<file path="src/rtl/mc_control_pkg.sv">
// Shared definitions for the multi-cycle control unit: state encodings,
// opcode/funct constants, ALU/RegDst/MemtoReg codes and instruction classes.
package mc_defs;

  typedef enum logic [2:0] {
    S_IF  = 3'd0,
    S_ID  = 3'd1,
    S_EXE = 3'd2,
    S_MEM = 3'd3,
    S_WB  = 3'd4,
    S_ERR = 3'd7
  } state_e;

  localparam logic [5:0] OP_RTYPE = 6'h00;
  localparam logic [5:0] OP_J     = 6'h02;
  localparam logic [5:0] OP_JAL   = 6'h03;
  localparam logic [5:0] OP_BEQ   = 6'h04;
  localparam logic [5:0] OP_ORI   = 6'h0d;
  localparam logic [5:0] OP_LUI   = 6'h0f;
  localparam logic [5:0] OP_LW    = 6'h23;
  localparam logic [5:0] OP_SW    = 6'h2b;

  localparam logic [5:0] FN_ADDU = 6'h21;
  localparam logic [5:0] FN_SUBU = 6'h23;
  localparam logic [5:0] FN_AND  = 6'h24;
  localparam logic [5:0] FN_OR   = 6'h25;
  localparam logic [5:0] FN_SLT  = 6'h2a;

  localparam logic [2:0] ALU_ADD = 3'd0;
  localparam logic [2:0] ALU_SUB = 3'd1;
  localparam logic [2:0] ALU_OR  = 3'd2;
  localparam logic [2:0] ALU_AND = 3'd3;
  localparam logic [2:0] ALU_SLT = 3'd4;
  localparam logic [2:0] ALU_LUI = 3'd5;

  localparam logic [1:0] RD_RT  = 2'd0;
  localparam logic [1:0] RD_RD  = 2'd1;
  localparam logic [1:0] RD_R31 = 2'd2;

  localparam logic [1:0] WB_ALU = 2'd0;
  localparam logic [1:0] WB_MEM = 2'd1;
  localparam logic [1:0] WB_PC4 = 2'd2;

  typedef enum logic [3:0] {
    CL_RTYPE, CL_ORI, CL_LUI, CL_LW, CL_SW, CL_BEQ, CL_J, CL_JAL, CL_ILL
  } iclass_e;

endpackage

</file>
<file path="src/rtl/mc_control_if.sv">
// Controller <-> datapath/memory bundle. master = control unit, slave = datapath.
interface mc_control_if #(parameter int CNT_W = 32);
  logic [5:0]       opcode;
  logic [5:0]       funct;
  logic             zero;
  logic             mem_ready;
  logic             PCwrt;
  logic             branch;
  logic             jump;
  logic             IRwrt;
  logic             RegWrite;
  logic [1:0]       RegDst;
  logic [1:0]       MemtoReg;
  logic             ALUSrc;
  logic             ExtOp;
  logic [2:0]       ALUop;
  logic             mem_rd;
  logic             mem_wr;
  logic             err;
  logic [2:0]       state;
  logic [CNT_W-1:0] instr_cnt;

  modport master (
    input  opcode, funct, zero, mem_ready,
    output PCwrt, branch, jump, IRwrt, RegWrite, RegDst, MemtoReg,
           ALUSrc, ExtOp, ALUop, mem_rd, mem_wr, err, state, instr_cnt
  );

  modport slave (
    output opcode, funct, zero, mem_ready,
    input  PCwrt, branch, jump, IRwrt, RegWrite, RegDst, MemtoReg,
           ALUSrc, ExtOp, ALUop, mem_rd, mem_wr, err, state, instr_cnt
  );
endinterface

</file>
<file path="src/rtl/mc_control_decode.sv">
// Combinational instruction decoder: opcode/funct to instruction class,
// static datapath controls and an illegal-instruction flag.
module mc_decode
  import mc_defs::*;
(
  input  logic [5:0] opcode_i,
  input  logic [5:0] funct_i,
  output iclass_e    iclass_o,
  output logic [2:0] alu_op_o,
  output logic       alu_src_o,
  output logic       ext_op_o,
  output logic [1:0] reg_dst_o,
  output logic [1:0] mem_to_reg_o,
  output logic       illegal_o
);

  always_comb begin
    iclass_o     = CL_ILL;
    alu_op_o     = ALU_ADD;
    alu_src_o    = 1'b0;
    ext_op_o     = 1'b0;
    reg_dst_o    = RD_RT;
    mem_to_reg_o = WB_ALU;
    case (opcode_i)
      OP_RTYPE: begin
        iclass_o  = CL_RTYPE;
        reg_dst_o = RD_RD;
        case (funct_i)
          FN_ADDU: alu_op_o = ALU_ADD;
          FN_SUBU: alu_op_o = ALU_SUB;
          FN_AND:  alu_op_o = ALU_AND;
          FN_OR:   alu_op_o = ALU_OR;
          FN_SLT:  alu_op_o = ALU_SLT;
          default: iclass_o = CL_ILL;
        endcase
      end
      OP_ORI: begin
        iclass_o  = CL_ORI;
        alu_op_o  = ALU_OR;
        alu_src_o = 1'b1;
      end
      OP_LUI: begin
        iclass_o  = CL_LUI;
        alu_op_o  = ALU_LUI;
        alu_src_o = 1'b1;
      end
      OP_LW: begin
        iclass_o     = CL_LW;
        alu_src_o    = 1'b1;
        ext_op_o     = 1'b1;
        mem_to_reg_o = WB_MEM;
      end
      OP_SW: begin
        iclass_o  = CL_SW;
        alu_src_o = 1'b1;
        ext_op_o  = 1'b1;
      end
      OP_BEQ: begin
        iclass_o = CL_BEQ;
        alu_op_o = ALU_SUB;
        ext_op_o = 1'b1;
      end
      OP_J:   iclass_o = CL_J;
      OP_JAL: begin
        iclass_o     = CL_JAL;
        reg_dst_o    = RD_R31;
        mem_to_reg_o = WB_PC4;
      end
      default: iclass_o = CL_ILL;
    endcase
    illegal_o = (iclass_o == CL_ILL);
  end

endmodule

</file>
<file path="src/rtl/mc_control.sv">
// Multi-cycle control FSM: IF/ID/EXE/MEM/WB sequencing, memory wait timeout
// trap into a sticky ERR state, and a retired-instruction counter.
module mc_control
  import mc_defs::*;
#(
  parameter int TIMEOUT = 16,
  parameter int CNT_W   = 32
) (
  input  logic         clk,
  input  logic         reset,
  mc_control_if.master bus
);

  localparam int WCNT_W = (TIMEOUT > 2) ? $clog2(TIMEOUT) : 1;

  state_e              state_q, state_d;
  logic [WCNT_W-1:0]   wcnt_q, wcnt_d;
  logic [CNT_W-1:0]    instr_cnt_q;

  iclass_e     iclass;
  logic [2:0]  dec_alu_op;
  logic        dec_alu_src, dec_ext_op, dec_illegal;
  logic [1:0]  dec_reg_dst, dec_mem_to_reg;

  logic        pc_wrt, branch, jump, ir_wrt, reg_write, alu_src, ext_op, mem_rd, mem_wr;
  logic [1:0]  reg_dst, mem_to_reg;
  logic [2:0]  alu_op;
  logic        wait_expired;

  mc_decode u_decode (
    .opcode_i     (bus.opcode),
    .funct_i      (bus.funct),
    .iclass_o     (iclass),
    .alu_op_o     (dec_alu_op),
    .alu_src_o    (dec_alu_src),
    .ext_op_o     (dec_ext_op),
    .reg_dst_o    (dec_reg_dst),
    .mem_to_reg_o (dec_mem_to_reg),
    .illegal_o    (dec_illegal)
  );

  // Expiry is checked on the cycle that would be the TIMEOUT-th wait.
  assign wait_expired = (TIMEOUT != 0) && (wcnt_q == WCNT_W'(TIMEOUT - 1));

  always_comb begin
    state_d    = state_q;
    wcnt_d     = '0;
    pc_wrt     = 1'b0;
    branch     = 1'b0;
    jump       = 1'b0;
    ir_wrt     = 1'b0;
    reg_write  = 1'b0;
    reg_dst    = RD_RT;
    mem_to_reg = WB_ALU;
    alu_src    = 1'b0;
    ext_op     = 1'b0;
    alu_op     = ALU_ADD;
    mem_rd     = 1'b0;
    mem_wr     = 1'b0;
    case (state_q)
      S_IF: begin
        mem_rd = 1'b1;
        if (bus.mem_ready) begin
          ir_wrt  = 1'b1;
          state_d = S_ID;
        end else if (wait_expired) begin
          state_d = S_ERR;
        end else begin
          wcnt_d = wcnt_q + 1'b1;
        end
      end
      S_ID: begin
        if (dec_illegal) begin
          state_d = S_ERR;
        end else if (iclass == CL_J || iclass == CL_JAL) begin
          jump    = 1'b1;
          pc_wrt  = 1'b1;
          state_d = S_IF;
          if (iclass == CL_JAL) begin
            reg_write  = 1'b1;
            reg_dst    = dec_reg_dst;
            mem_to_reg = dec_mem_to_reg;
          end
        end else begin
          state_d = S_EXE;
        end
      end
      S_EXE: begin
        alu_op  = dec_alu_op;
        alu_src = dec_alu_src;
        ext_op  = dec_ext_op;
        case (iclass)
          CL_RTYPE, CL_ORI, CL_LUI: state_d = S_WB;
          CL_LW, CL_SW:             state_d = S_MEM;
          CL_BEQ: begin
            branch  = bus.zero;
            pc_wrt  = 1'b1;
            state_d = S_IF;
          end
          default:                  state_d = S_ERR;
        endcase
      end
      S_MEM: begin
        alu_op  = dec_alu_op;
        alu_src = dec_alu_src;
        ext_op  = dec_ext_op;
        mem_rd  = (iclass == CL_LW);
        mem_wr  = (iclass == CL_SW);
        if (bus.mem_ready) begin
          if (iclass == CL_LW) begin
            state_d = S_WB;
          end else if (iclass == CL_SW) begin
            pc_wrt  = 1'b1;
            state_d = S_IF;
          end else begin
            state_d = S_ERR;
          end
        end else if (wait_expired) begin
          state_d = S_ERR;
        end else begin
          wcnt_d = wcnt_q + 1'b1;
        end
      end
      S_WB: begin
        alu_op     = dec_alu_op;
        alu_src    = dec_alu_src;
        ext_op     = dec_ext_op;
        reg_dst    = dec_reg_dst;
        mem_to_reg = dec_mem_to_reg;
        reg_write  = 1'b1;
        pc_wrt     = 1'b1;
        state_d    = S_IF;
      end
      S_ERR:   state_d = S_ERR;
      default: state_d = S_ERR;
    endcase
    // Reset aborts the in-flight instruction: nothing may retire or touch memory.
    if (reset) begin
      pc_wrt     = 1'b0;
      branch     = 1'b0;
      jump       = 1'b0;
      ir_wrt     = 1'b0;
      reg_write  = 1'b0;
      reg_dst    = RD_RT;
      mem_to_reg = WB_ALU;
      alu_src    = 1'b0;
      ext_op     = 1'b0;
      alu_op     = ALU_ADD;
      mem_rd     = 1'b0;
      mem_wr     = 1'b0;
    end
  end

  always_ff @(posedge clk) begin
    if (reset) begin
      state_q     <= S_IF;
      wcnt_q      <= '0;
      instr_cnt_q <= '0;
    end else begin
      state_q <= state_d;
      wcnt_q  <= wcnt_d;
      if (pc_wrt) instr_cnt_q <= instr_cnt_q + 1'b1;
    end
  end

  assign bus.PCwrt     = pc_wrt;
  assign bus.branch    = branch;
  assign bus.jump      = jump;
  assign bus.IRwrt     = ir_wrt;
  assign bus.RegWrite  = reg_write;
  assign bus.RegDst    = reg_dst;
  assign bus.MemtoReg  = mem_to_reg;
  assign bus.ALUSrc    = alu_src;
  assign bus.ExtOp     = ext_op;
  assign bus.ALUop     = alu_op;
  assign bus.mem_rd    = mem_rd;
  assign bus.mem_wr    = mem_wr;
  assign bus.err       = (state_q == S_ERR);
  assign bus.state     = state_q;
  assign bus.instr_cnt = instr_cnt_q;

endmodule

</file>
<file path="src/flat_wrapper.sv">
// flat-port wrapper written by rule: the top's interface ports become plain ports
module mc_control_flat import mc_defs::*;
#(
  parameter int TIMEOUT = 16,
  parameter int CNT_W   = 32
)
  (clk, reset, bus_opcode, bus_funct, bus_zero, bus_mem_ready, bus_PCwrt, bus_branch, bus_jump, bus_IRwrt, bus_RegWrite, bus_RegDst, bus_MemtoReg, bus_ALUSrc, bus_ExtOp, bus_ALUop, bus_mem_rd, bus_mem_wr, bus_err, bus_state, bus_instr_cnt);
  mc_control_if #(.CNT_W(CNT_W)) bus_i ();
  input  logic clk;
  input  logic reset;
  input wire logic [$bits(bus_i.opcode)-1:0] bus_opcode;
  input wire logic [$bits(bus_i.funct)-1:0] bus_funct;
  input wire logic [$bits(bus_i.zero)-1:0] bus_zero;
  input wire logic [$bits(bus_i.mem_ready)-1:0] bus_mem_ready;
  output wire logic [$bits(bus_i.PCwrt)-1:0] bus_PCwrt;
  output wire logic [$bits(bus_i.branch)-1:0] bus_branch;
  output wire logic [$bits(bus_i.jump)-1:0] bus_jump;
  output wire logic [$bits(bus_i.IRwrt)-1:0] bus_IRwrt;
  output wire logic [$bits(bus_i.RegWrite)-1:0] bus_RegWrite;
  output wire logic [$bits(bus_i.RegDst)-1:0] bus_RegDst;
  output wire logic [$bits(bus_i.MemtoReg)-1:0] bus_MemtoReg;
  output wire logic [$bits(bus_i.ALUSrc)-1:0] bus_ALUSrc;
  output wire logic [$bits(bus_i.ExtOp)-1:0] bus_ExtOp;
  output wire logic [$bits(bus_i.ALUop)-1:0] bus_ALUop;
  output wire logic [$bits(bus_i.mem_rd)-1:0] bus_mem_rd;
  output wire logic [$bits(bus_i.mem_wr)-1:0] bus_mem_wr;
  output wire logic [$bits(bus_i.err)-1:0] bus_err;
  output wire logic [$bits(bus_i.state)-1:0] bus_state;
  output wire logic [$bits(bus_i.instr_cnt)-1:0] bus_instr_cnt;
  assign bus_i.opcode = bus_opcode;
  assign bus_i.funct = bus_funct;
  assign bus_i.zero = bus_zero;
  assign bus_i.mem_ready = bus_mem_ready;
  assign bus_PCwrt = bus_i.PCwrt;
  assign bus_branch = bus_i.branch;
  assign bus_jump = bus_i.jump;
  assign bus_IRwrt = bus_i.IRwrt;
  assign bus_RegWrite = bus_i.RegWrite;
  assign bus_RegDst = bus_i.RegDst;
  assign bus_MemtoReg = bus_i.MemtoReg;
  assign bus_ALUSrc = bus_i.ALUSrc;
  assign bus_ExtOp = bus_i.ExtOp;
  assign bus_ALUop = bus_i.ALUop;
  assign bus_mem_rd = bus_i.mem_rd;
  assign bus_mem_wr = bus_i.mem_wr;
  assign bus_err = bus_i.err;
  assign bus_state = bus_i.state;
  assign bus_instr_cnt = bus_i.instr_cnt;
  mc_control #(.TIMEOUT(TIMEOUT), .CNT_W(CNT_W)) u_core (.clk(clk), .reset(reset), .bus(bus_i));
endmodule
</file>
<file path="config.mk">
export PLATFORM = ihp-sg13g2
export DESIGN_NAME = mc_control_flat
export DESIGN_NICKNAME = d
export VERILOG_FILES = /design/src/rtl/mc_control_pkg.sv /design/src/rtl/mc_control_if.sv /design/src/rtl/mc_control_decode.sv /design/src/rtl/mc_control.sv /design/src/flat_wrapper.sv
export SDC_FILE = /design/constraint.sdc
export NUM_CORES = 1
export LEC_CHECK = 0
export ABC_AREA = 1
export BUFFER_PORTS_ARGS = -buffer_cell sg13g2_buf_2
export CAP_MARGIN = 10
export CORE_UTILIZATION = 55
export DETAILED_ROUTE_END_ITERATION = 10
export PLACE_DENSITY = 0.82
export SLEW_MARGIN = 5
export SYNTH_ARGS = -nofsm -noshare
export SYNTH_HDL_FRONTEND = slang
export SYNTH_SLANG_ARGS = --single-unit
</file>
<file path="constraint.sdc">
create_clock -name clk -period 3.5 [get_ports clk]
set_clock_uncertainty 0.2 [all_clocks]
set_input_delay 0.7 -clock clk [delete_from_list [all_inputs] [get_ports clk]]
set_output_delay 0.7 -clock clk [all_outputs]
set_load 0.005 [all_outputs]
</file>
==> metrics.csv, run 1 <==
metric,value,unit
n_taps,0,
max cap viols,0,
status,completed,
minimum clock period,2.715,ns
"critical path fanouts, max",8,
Post-synth top cells,"nand2_1, inv_1, dfrbpq_1, nor2_1, a21oi_1",
final slew viol count,0,
max-fanout violation count,0,
FP Rows,24,
register bit total from synthesis,39,
die height,128.1,um
RSZ-0062 raised after global routing,no,
ANT cells,0,
worst hold path class,flip-flop to flip-flop,
Starting DRT DRC Count,283,
antenna violations before repair,0,
post-synthesis instance total,368,
Area Overhead vs Synth,20.51,%
sequential area share after synthesis,40.07,%
fmax,368.3,MHz
final instance area,5746,um^2
clock sink count,39,
initial core utilization,56.74,%
hold path depth,1,
IO Pins,68,
Die X-Extent,128.1,um
cell with the most instances after synthesis,nand2_1,
max_slew headroom,82.16,%
Yosys top cell area share,40.07,%
total power,0.9624,mW
post-placement cell area,5610,um^2
non-filler instance count after layout,483,
Core ar.,8404,um^2
Worst Max-Slew Pin Slew,0.4474,ns
vias post-DR,2650,
clock transition at the registers of the reported paths,0.04,ns
largest net degree at the start of global routing,9,
Ys Warns,1,
first-pass GRT wire length,15.47,mm
share of layout cells above drive strength 1,20.29,%
CTS tree,built,
Skew-Pair Late Insertion Delay,0.22,ns
clock root cell,buf_4,
DRC,0,
reg2reg path depth,13,
final cell utilization of the core,68.37,%
final worst path period share,77.57,%
syn avg cell area,12.96,um^2
post-synthesis cell type count,30,
Worst EP arrival,1.81,ns
Hold Crit Start,u_core.wcnt_q[0]$_SDFF_PP0_,
CP startpoint,bus_opcode[3],
Leak,182.0,nW
Hold EP,u_core.wcnt_q[0]$_SDFF_PP0_,
critical path class,input port to output port,
flop-to-flop setup slack,1.43,ns
"Req. time, crit path",2.60,ns
cts hold-fix bufs,0,
Final setup viols,0,
H-Tree Depth,3,
Global Route Usage Sum,8.416,%
DRT Wirelength,9.640,mm
# resized after CTS,0,
fill count,463,
Yosys top cell by area,dfrbpq_1,
setup TNS,0,ns
drt wl/cell,19.96,um
r2r startpoint,u_core.bus.state[1]$_SDFF_PP0_,
Placed Cells,473,
GP Congestion,0.5871,
die area,16410,um^2
top post-synthesis cells by area,"dfrbpq_1, nand2_1, a21oi_1",
dpl hpwl,7.793,mm
PwrDens,167.5,nW/um^2
Synth Flop Type,dfrbpq_1,
Worst setup EP type,output port,
vias in the first global route,2581,
DR pass1 iterations,4,
synthesized area,4768,um^2
"Setup Fix Bufs, Post-CTS",0,
maximum vdd ir drop,2.023,mV
Fin. Hold Viols,0,
via density per instance,5.487,
Startpoint Class,input port,
RR Endpoint,u_core.bus.instr_cnt[5]$_SDFFE_PP0P_,
clk buf depth,2,
Num CTS Buffers,9,
port bufs,67,
final net count,500,
Overflow after GRT,0,
Routed Antenna Nets,0,
-- cells by family after synthesis --
kind of cell	Yosys count	synth area share, %
XOR/XNOR	12	3.653
AO/OA/AOI/OAI	45	9.361
buffers and inverters	56	7.725
other	1	0.1522
AND/OR/NAND/NOR	215	39.04
flip-flops	39	40.07
-- worst max-delay path, cell delays in order --
cell	delay, ns
buf_2	0.08
inv_1	0.08
nand3_1	0.11
nor2_1	0.06
nor2_1	0.11
nand2b_1	0.08
nor2b_1	0.24
inv_1	0.23
buf_2	0.13
-- registers in the layout, indices dropped and copies added (netlist names) --
name / cells
u_core.bus.state: 3
u_core.wcnt_q: 4
u_core.bus.instr_cnt: 32
-- worst max path at each step --
stage	slack, ns	end
after CTS	0.77	bus_PCwrt
after global routing	0.61	bus_PCwrt
after global placement	0.84	bus_PCwrt
after detailed placement	0.76	bus_PCwrt
after floorplan	1.13	bus_PCwrt
final	0.79	bus_PCwrt
-- layout by cell type (no fill, tap or decap) --
master    count
nor2_2        3
a21oi_2       4
a21oi_1      29
buf_1        11
o21ai_1       8
nand4_1      11
nor2b_1      11
nand3b_1      1
tiehi        39
a21o_1        3
xnor2_1       7
nand2b_1      8
inv_1        45
nand2_2       7
nand3_1      20
buf_2        67
inv_2         1
buf_4         9
nor3_1       25
and2_1        3
nor3_2        6
nand2_1      77
nor2_1       35
xor2_1        5
nor4_1        5
and3_1        2
dfrbpq_1     39
a221oi_1      1
nor4_2        1
-- area by class of cell --
type,instances,area [um^2],share of cell area (%)
clock buffer,9,130.6,2.273
timing repair buffer,78,687.7,11.97
inverter,45,246.8,4.294
multi-input combinational,272,2482,43.20
clock inverter,1,5.443,0.09473
sequential,39,1911,33.25
tie,39,283.0,4.926
-- metal layers --
layer / wire length [um] / global-route usage [%] / vias up / share of wire [%]
Metal3: 3815 / 11.58 / 85 / 40
Metal1: - / - / 1420 / -
Metal2: 5379 / 23.48 / 1145 / 56
Metal5: 0 / 0 / - / 0
Metal4: 446 / 0.05841 / 0 / 4.6
-- stage by stage --
stage                     worst slack, ns  hold WS (ns)
after global placement             0.8427       0.05551
final                              0.7852       0.07949
after global routing               0.6053       0.09119
after CTS                          0.7685       0.07882
after floorplan                     1.128       0.04581
after detailed placement           0.7627       0.06560
-- power breakdown --
part,switching (mW),internal [mW]
registers,0.0117,0.626
logic,0.0839,0.0473
clock network,0.0987,0.0950
total,0.194,0.768
(Power assumes the default switching activity.)
==> run 2, diff against run 1 <==
Settings changed: CORE_UTILIZATION 55 to 50, PLACE_DENSITY 0.82 to 0.78.
Clock period 3.5 ns to 2.4 ns, I/O delays scaled along.
==> metrics.csv, run 2 (synthesis gave the netlist of run 1 again) <==
metric,value,unit
clock sink count,39,
critical path class,input port to output port,
Skew-Pair Late Insertion Delay,0.23,ns
Crit path top cell by count,buf_2,
number of flip-flops in the largest register,32,
Placed Cells,481,
Area Overhead vs Synth,21.73,%
vias post-DR,2619,
DRC,0,
Num CTS Buffers,9,
# resized after CTS,0,
WL Metal2,5.168,mm
cts hold-fix bufs,0,
Worst Max-Slew Pin Slew,0.5024,ns
setup TNS,0,ns
Die X-Extent,132.7,um
Int Pwr,1.122,mW
first-pass GRT wire length,15.21,mm
largest net degree at the start of global routing,9,
max-fanout violation count,0,
dpl hpwl,7.703,mm
Routed Antenna Nets,0,
max_slew headroom,79.96,%
Core ar.,9163,um^2
DR pass1 iterations,4,
"commonest non-fill, non-tap cell in the layout",nand2_1,
RSZ-0062 raised after global routing,no,
Leak,226.4,nW
fmax,467.8,MHz
FP Rows,25,
die area,17600,um^2
CP top delay family,simple AND/OR/NAND/NOR gates,
port bufs,67,
Worst EP arrival,1.46,ns
worst hold path class,flip-flop to flip-flop,
Worst setup EP type,output port,
final slew viol count,0,
Fin. Hold Viols,0,
max cap viols,0,
final net count,508,
maximum vdd ir drop,2.754,mV
PwrDens,240.8,nW/um^2
Metal4 WL,287,um
Overflow after GRT,0,
"critical path fanouts, max",6,
clock transition at the registers of the reported paths,0.04,ns
Starting DRT DRC Count,125,
most frequent cells in the layout,"nand2_1, buf_2, inv_1",
non-filler instance count after layout,491,
Global Route Usage Sum,7.489,%
status,completed,
worst-path cell chain,"buf_2, nor3_1, inv_1, nor4_1, nand2b_1, a21oi_1, buf_2",
"Req. time, crit path",1.72,ns
n_taps,0,
Clock Power Share,20.0,%
"Setup Fix Bufs, Post-CTS",0,
final worst path period share,89.07,%
clk buf depth,2,
net load switching power,0.2749,mW
GP Congestion,0.5722,
Critical-path top delay cell,nor4_1,
sw frac,19.67,%
Final setup viols,0,
total power,1.398,mW
ANT cells,0,
antenna violations before repair,0,
CP bufs+invs,3,
Logic pwr share,13.3,%
DRT Wirelength,9.326,mm
H-Tree Depth,3,
drt wl/cell,18.99,um
initial core utilization,52.04,%
minimum clock period,2.138,ns
share of layout cells above drive strength 1,19.96,%
IO Pins,68,
Metal3 routed WL,3.859,mm
clock root cell,buf_4,
die height,132.7,um
"slowest stage delay, CP",0.40,ns
via density per instance,5.334,
vias in the first global route,2583,
CTS tree,built,
Startpoint Class,input port,
Reg power frac,66.7,%
==> run 2: layout make-up <==
type                            count  area (um^2)
Timing Repair Buffer               86        745.7
Clock inverter                      1        5.443
Sequential cell                    39         1911
Tie cell                           39        283.0
Multi-Input combinational cell    272         2482
Inverter                           45        246.8
Fill cell                         527         3358
Clock buffer                        9        130.6
==> run 2: path summary, 6_finish.rpt <==
| kind | startpoint | to | cells past startpoint | slack, ns |
|---|---|---|---|---|
| hold / removal | u_core.wcnt_q[0]$_SDFF_PP0_ | u_core.wcnt_q[0]$_SDFF_PP0_ | 1 | 0.07 |
| hold reg to reg | u_core.wcnt_q[0]$_SDFF_PP0_ | u_core.wcnt_q[0]$_SDFF_PP0_ | 1 | 0.07 |
| setup / recovery | bus_opcode[4] | bus_ALUop[2] | 7 | 0.26 |
| setup reg to reg | u_core.bus.state[1]$_SDFF_PP0_ | u_core.bus.instr_cnt[13]$_SDFFE_PP0P_ | 13 | 0.53 |
==> run 2: stage by stage <==
| step | setup WS (ns) | instance area, um^2 | hold slack (ns) | utilization [%] |
|---|---|---|---|---|
| 6_report | 0.2623 | 5804 | 0.07317 | 63.35 |
| 5_1_grt | 0.1291 | 5804 | 0.09552 | 63.35 |
| 4_1_cts | 0.2640 | 5804 | 0.07195 | 63.35 |
| 3_5_place_dp | 0.2744 | 5668 | 0.05975 | 61.86 |
| 3_3_place_gp | 0.2820 | 5668 | 0.06018 | 61.86 |
| 2_1_floorplan | 0.4684 | 5044 | 0.04581 | - |
==> run 2: per-layer routing <==
layer / vias to the layer above / part of all wire [%] / track usage (%)
Metal5: - / 0.12 / 0
Metal4: 4 / 3.1 / 0.3215
Metal3: 65 / 41 / 10.98
Metal2: 1113 / 55 / 19.80
Metal1: 1437 / - / -
==> run 2: worst reg2reg max path: stages, from the launching register on <==
cell and delay, ns:
dfrbpq_1 0.24, inv_1 0.07, nand2_1 0.09, nor2_1 0.14, nand2_1 0.09, nor2_1 0.10, nor2_1 0.08, nand2b_1 0.06
nor2b_1 0.05, buf_1 0.13, buf_1 0.16, nor2_1 0.16, a21oi_1 0.10, nor3_1 0.10
==> run 2: power groups by stage <==
stage | Sequential (mW) | Combinational [mW] | Clock [mW]
after detailed placement | 0.944 | 0.185 | 0
after global placement | 0.943 | 0.183 | 0
after CTS | 0.933 | 0.186 | 0.290
after floorplan | 0.938 | 0.125 | 0
final | 0.932 | 0.186 | 0.280
after global routing | 0.936 | 0.211 | 0.320
==> run 3, diff against run 2 <==
Settings changed: ABC_AREA 1 to unset, CORE_UTILIZATION 50 to 51, PLACE_DENSITY 0.78 to 0.79.
==> metrics.csv, run 3 <==
metric,value,unit
status,completed,
Ys Warns,1,
die height,135.4,um
Core ar.,9812,um^2
most frequent cells in the layout,"buf_2, nor2_1, a21oi_1",
max-fanout violation count,0,
minimum clock period,2.106,ns
net load switching power,0.3325,mW
GP Congestion,0.5402,
Yosys top cell by area,dfrbpq_1,
Worst EP arrival,1.43,ns
Overflow after GRT,0,
Leak,251.6,nW
number of flip-flops in the largest register,32,
Clock Power Share,18.6,%
final worst path period share,87.74,%
final net count,504,
antenna violations before repair,0,
clock root cell,buf_4,
Num CTS Buffers,9,
Area Overhead vs Synth,19.57,%
Worst setup EP type,output port,
drt wl/cell,20.36,um
DR pass1 iterations,4,
die area,18320,um^2
Synth Flop Type,dfrbpq_1,
ANT cells,0,
RSZ-0062 raised after global routing,no,
PwrDens,242.7,nW/um^2
largest net degree at the start of global routing,9,
IO Pins,68,
n_taps,0,
Hold Crit Start,u_core.wcnt_q[3]$_SDFF_PP0_,
DRC,0,
Int Pwr,1.158,mW
Fin. Hold Viols,0,
first-pass GRT wire length,16.16,mm
dpl hpwl,8.087,mm
top post-synthesis cells by area,"dfrbpq_1, mux2_1, nor2_1",
Reg power frac,62.7,%
clock transition at the registers of the reported paths,0.04,ns
Skew-Pair Late Insertion Delay,0.23,ns
cts hold-fix bufs,0,
Worst Max-Slew Pin Slew,0.3832,ns
clock sink count,39,
maximum vdd ir drop,2.299,mV
via density per instance,5.622,
Post-synth top cells,"nor2_1, a21oi_1, dfrbpq_1, nor2b_1, mux2_1",
worst hold path class,flip-flop to flip-flop,
total power,1.490,mW
cell with the most instances after synthesis,nor2_1,
Yosys top cell area share,37.20,%
Final setup viols,0,
vias in the first global route,2713,
DRT Wirelength,9.914,mm
non-filler instance count after layout,487,
H-Tree Depth,3,
Die X-Extent,135.4,um
synthesized area,5137,um^2
initial core utilization,52.35,%
final slew viol count,0,
fmax,474.9,MHz
sequential area share after synthesis,37.20,%
Routed Antenna Nets,0,
port bufs,67,
vias post-DR,2738,
CTS tree,built,
"Setup Fix Bufs, Post-CTS",0,
# resized after CTS,0,
setup TNS,0,ns
syn avg cell area,14.03,um^2
post-synthesis cell type count,30,
Logic pwr share,18.6,%
r2r startpoint,u_core.bus.instr_cnt[1]$_SDFFE_PP0P_,
"commonest non-fill, non-tap cell in the layout",buf_2,
Placed Cells,477,
Global Route Usage Sum,7.731,%
Starting DRT DRC Count,207,
"Req. time, crit path",1.72,ns
"critical path fanouts, max",5,
sw frac,22.31,%
reg2reg path depth,6,
max cap viols,0,
Hold EP,u_core.wcnt_q[3]$_SDFF_PP0_,
share of layout cells above drive strength 1,15.81,%
FP Rows,26,
critical path class,input port to output port,
register bit total from synthesis,39,
flop-to-flop setup slack,0.55,ns
max_slew headroom,84.72,%
RR Endpoint,u_core.bus.instr_cnt[22]$_SDFFE_PP0P_,
Startpoint Class,input port,
clk buf depth,2,
post-synthesis instance total,366,
hold path depth,2,
==> run 3: cell types whose count changed after synthesis, moves of 7 or more <==
| cell | before | now |
|---|---|---|
| nand2_1 | 77 | 17 |
| nand2_2 | 7 | 0 |
| mux2_1 | 0 | 31 |
| buf_1 | 5 | 16 |
| nand4_1 | 11 | 19 |
| a21oi_1 | 29 | 41 |
| inv_1 | 44 | 15 |
| nor3_1 | 25 | 10 |
| nor2_1 | 35 | 57 |
| nor2b_1 | 11 | 33 |
==> run 3: power groups by stage <==
stage                     clock network [mW]  logic, mW  registers, mW
after floorplan                            0      0.177          0.946
after global placement                     0      0.269          0.945
after detailed placement                   0      0.273          0.945
after CTS                              0.289      0.274          0.934
after global routing                   0.316      0.315          0.937
final                                  0.278      0.278          0.935
==> run 3: worst max-delay path, cell delays in order <==
cell	delay [ns]
buf_2	0.08
nor3_1	0.21
and4_1	0.24
nor2b_1	0.14
nand3b_1	0.11
a21oi_1	0.08
buf_2	0.09
==> run 3: layout make-up <==
| cell class | instances | area [um^2] |
|---|---|---|
| fillers | 534 | 3671 |
| multi-input cells | 286 | 2898 |
| flip-flops and latches | 39 | 1911 |
| repair buffers | 98 | 832.8 |
| tie cells | 39 | 283.0 |
| clock buffers | 9 | 130.6 |
| inverters | 15 | 81.65 |
| clock inverters | 1 | 5.443 |
==> run 3: worst max path at each step <==
stage / from / slack, ns / depth (start not counted) / end
floorplan: bus_opcode[3] / 0.46 / 8 / bus_PCwrt
global placement: bus_opcode[1] / 0.35 / 8 / u_core.bus.instr_cnt[19]$_SDFFE_PP0P_
detailed placement: bus_opcode[1] / 0.30 / 8 / u_core.bus.instr_cnt[19]$_SDFFE_PP0P_
CTS: bus_opcode[1] / 0.31 / 7 / bus_ALUop[1]
global route: bus_opcode[1] / 0.18 / 7 / bus_ALUop[1]
finish: bus_opcode[1] / 0.29 / 7 / bus_ALUop[1]
==> run 3: cells by family after synthesis <==
family | synth area share [%]
simple gates | 34.05
compound gates | 10.84
buf+inv | 6.252
flops | 37.20
mux | 10.95
xor+xnor | 0.5652
other cells | 0.1413
==> run 3: stage by stage <==
stage          utilization, %  setup WS [ns]  hold slack [ns]  cell area (um^2)
2_1_floorplan               -         0.4615          0.06550              5412
3_3_place_gp            61.21         0.3527          0.07679              6006
3_5_place_dp            61.21         0.2954          0.08020              6006
4_1_cts                 62.59         0.3126          0.09175              6142
5_1_grt                 62.59         0.1837           0.1104              6142
6_report                62.59         0.2943          0.08987              6142
==> run 3: metal layers <==
layer | vias up | GRT usage, % | wire (um)
Metal5 | - | 0 | 0
Metal2 | 1169 | 20.82 | 5611
Metal1 | 1509 | - | -
Metal4 | 0 | 0 | 259
Metal3 | 60 | 11.24 | 4043
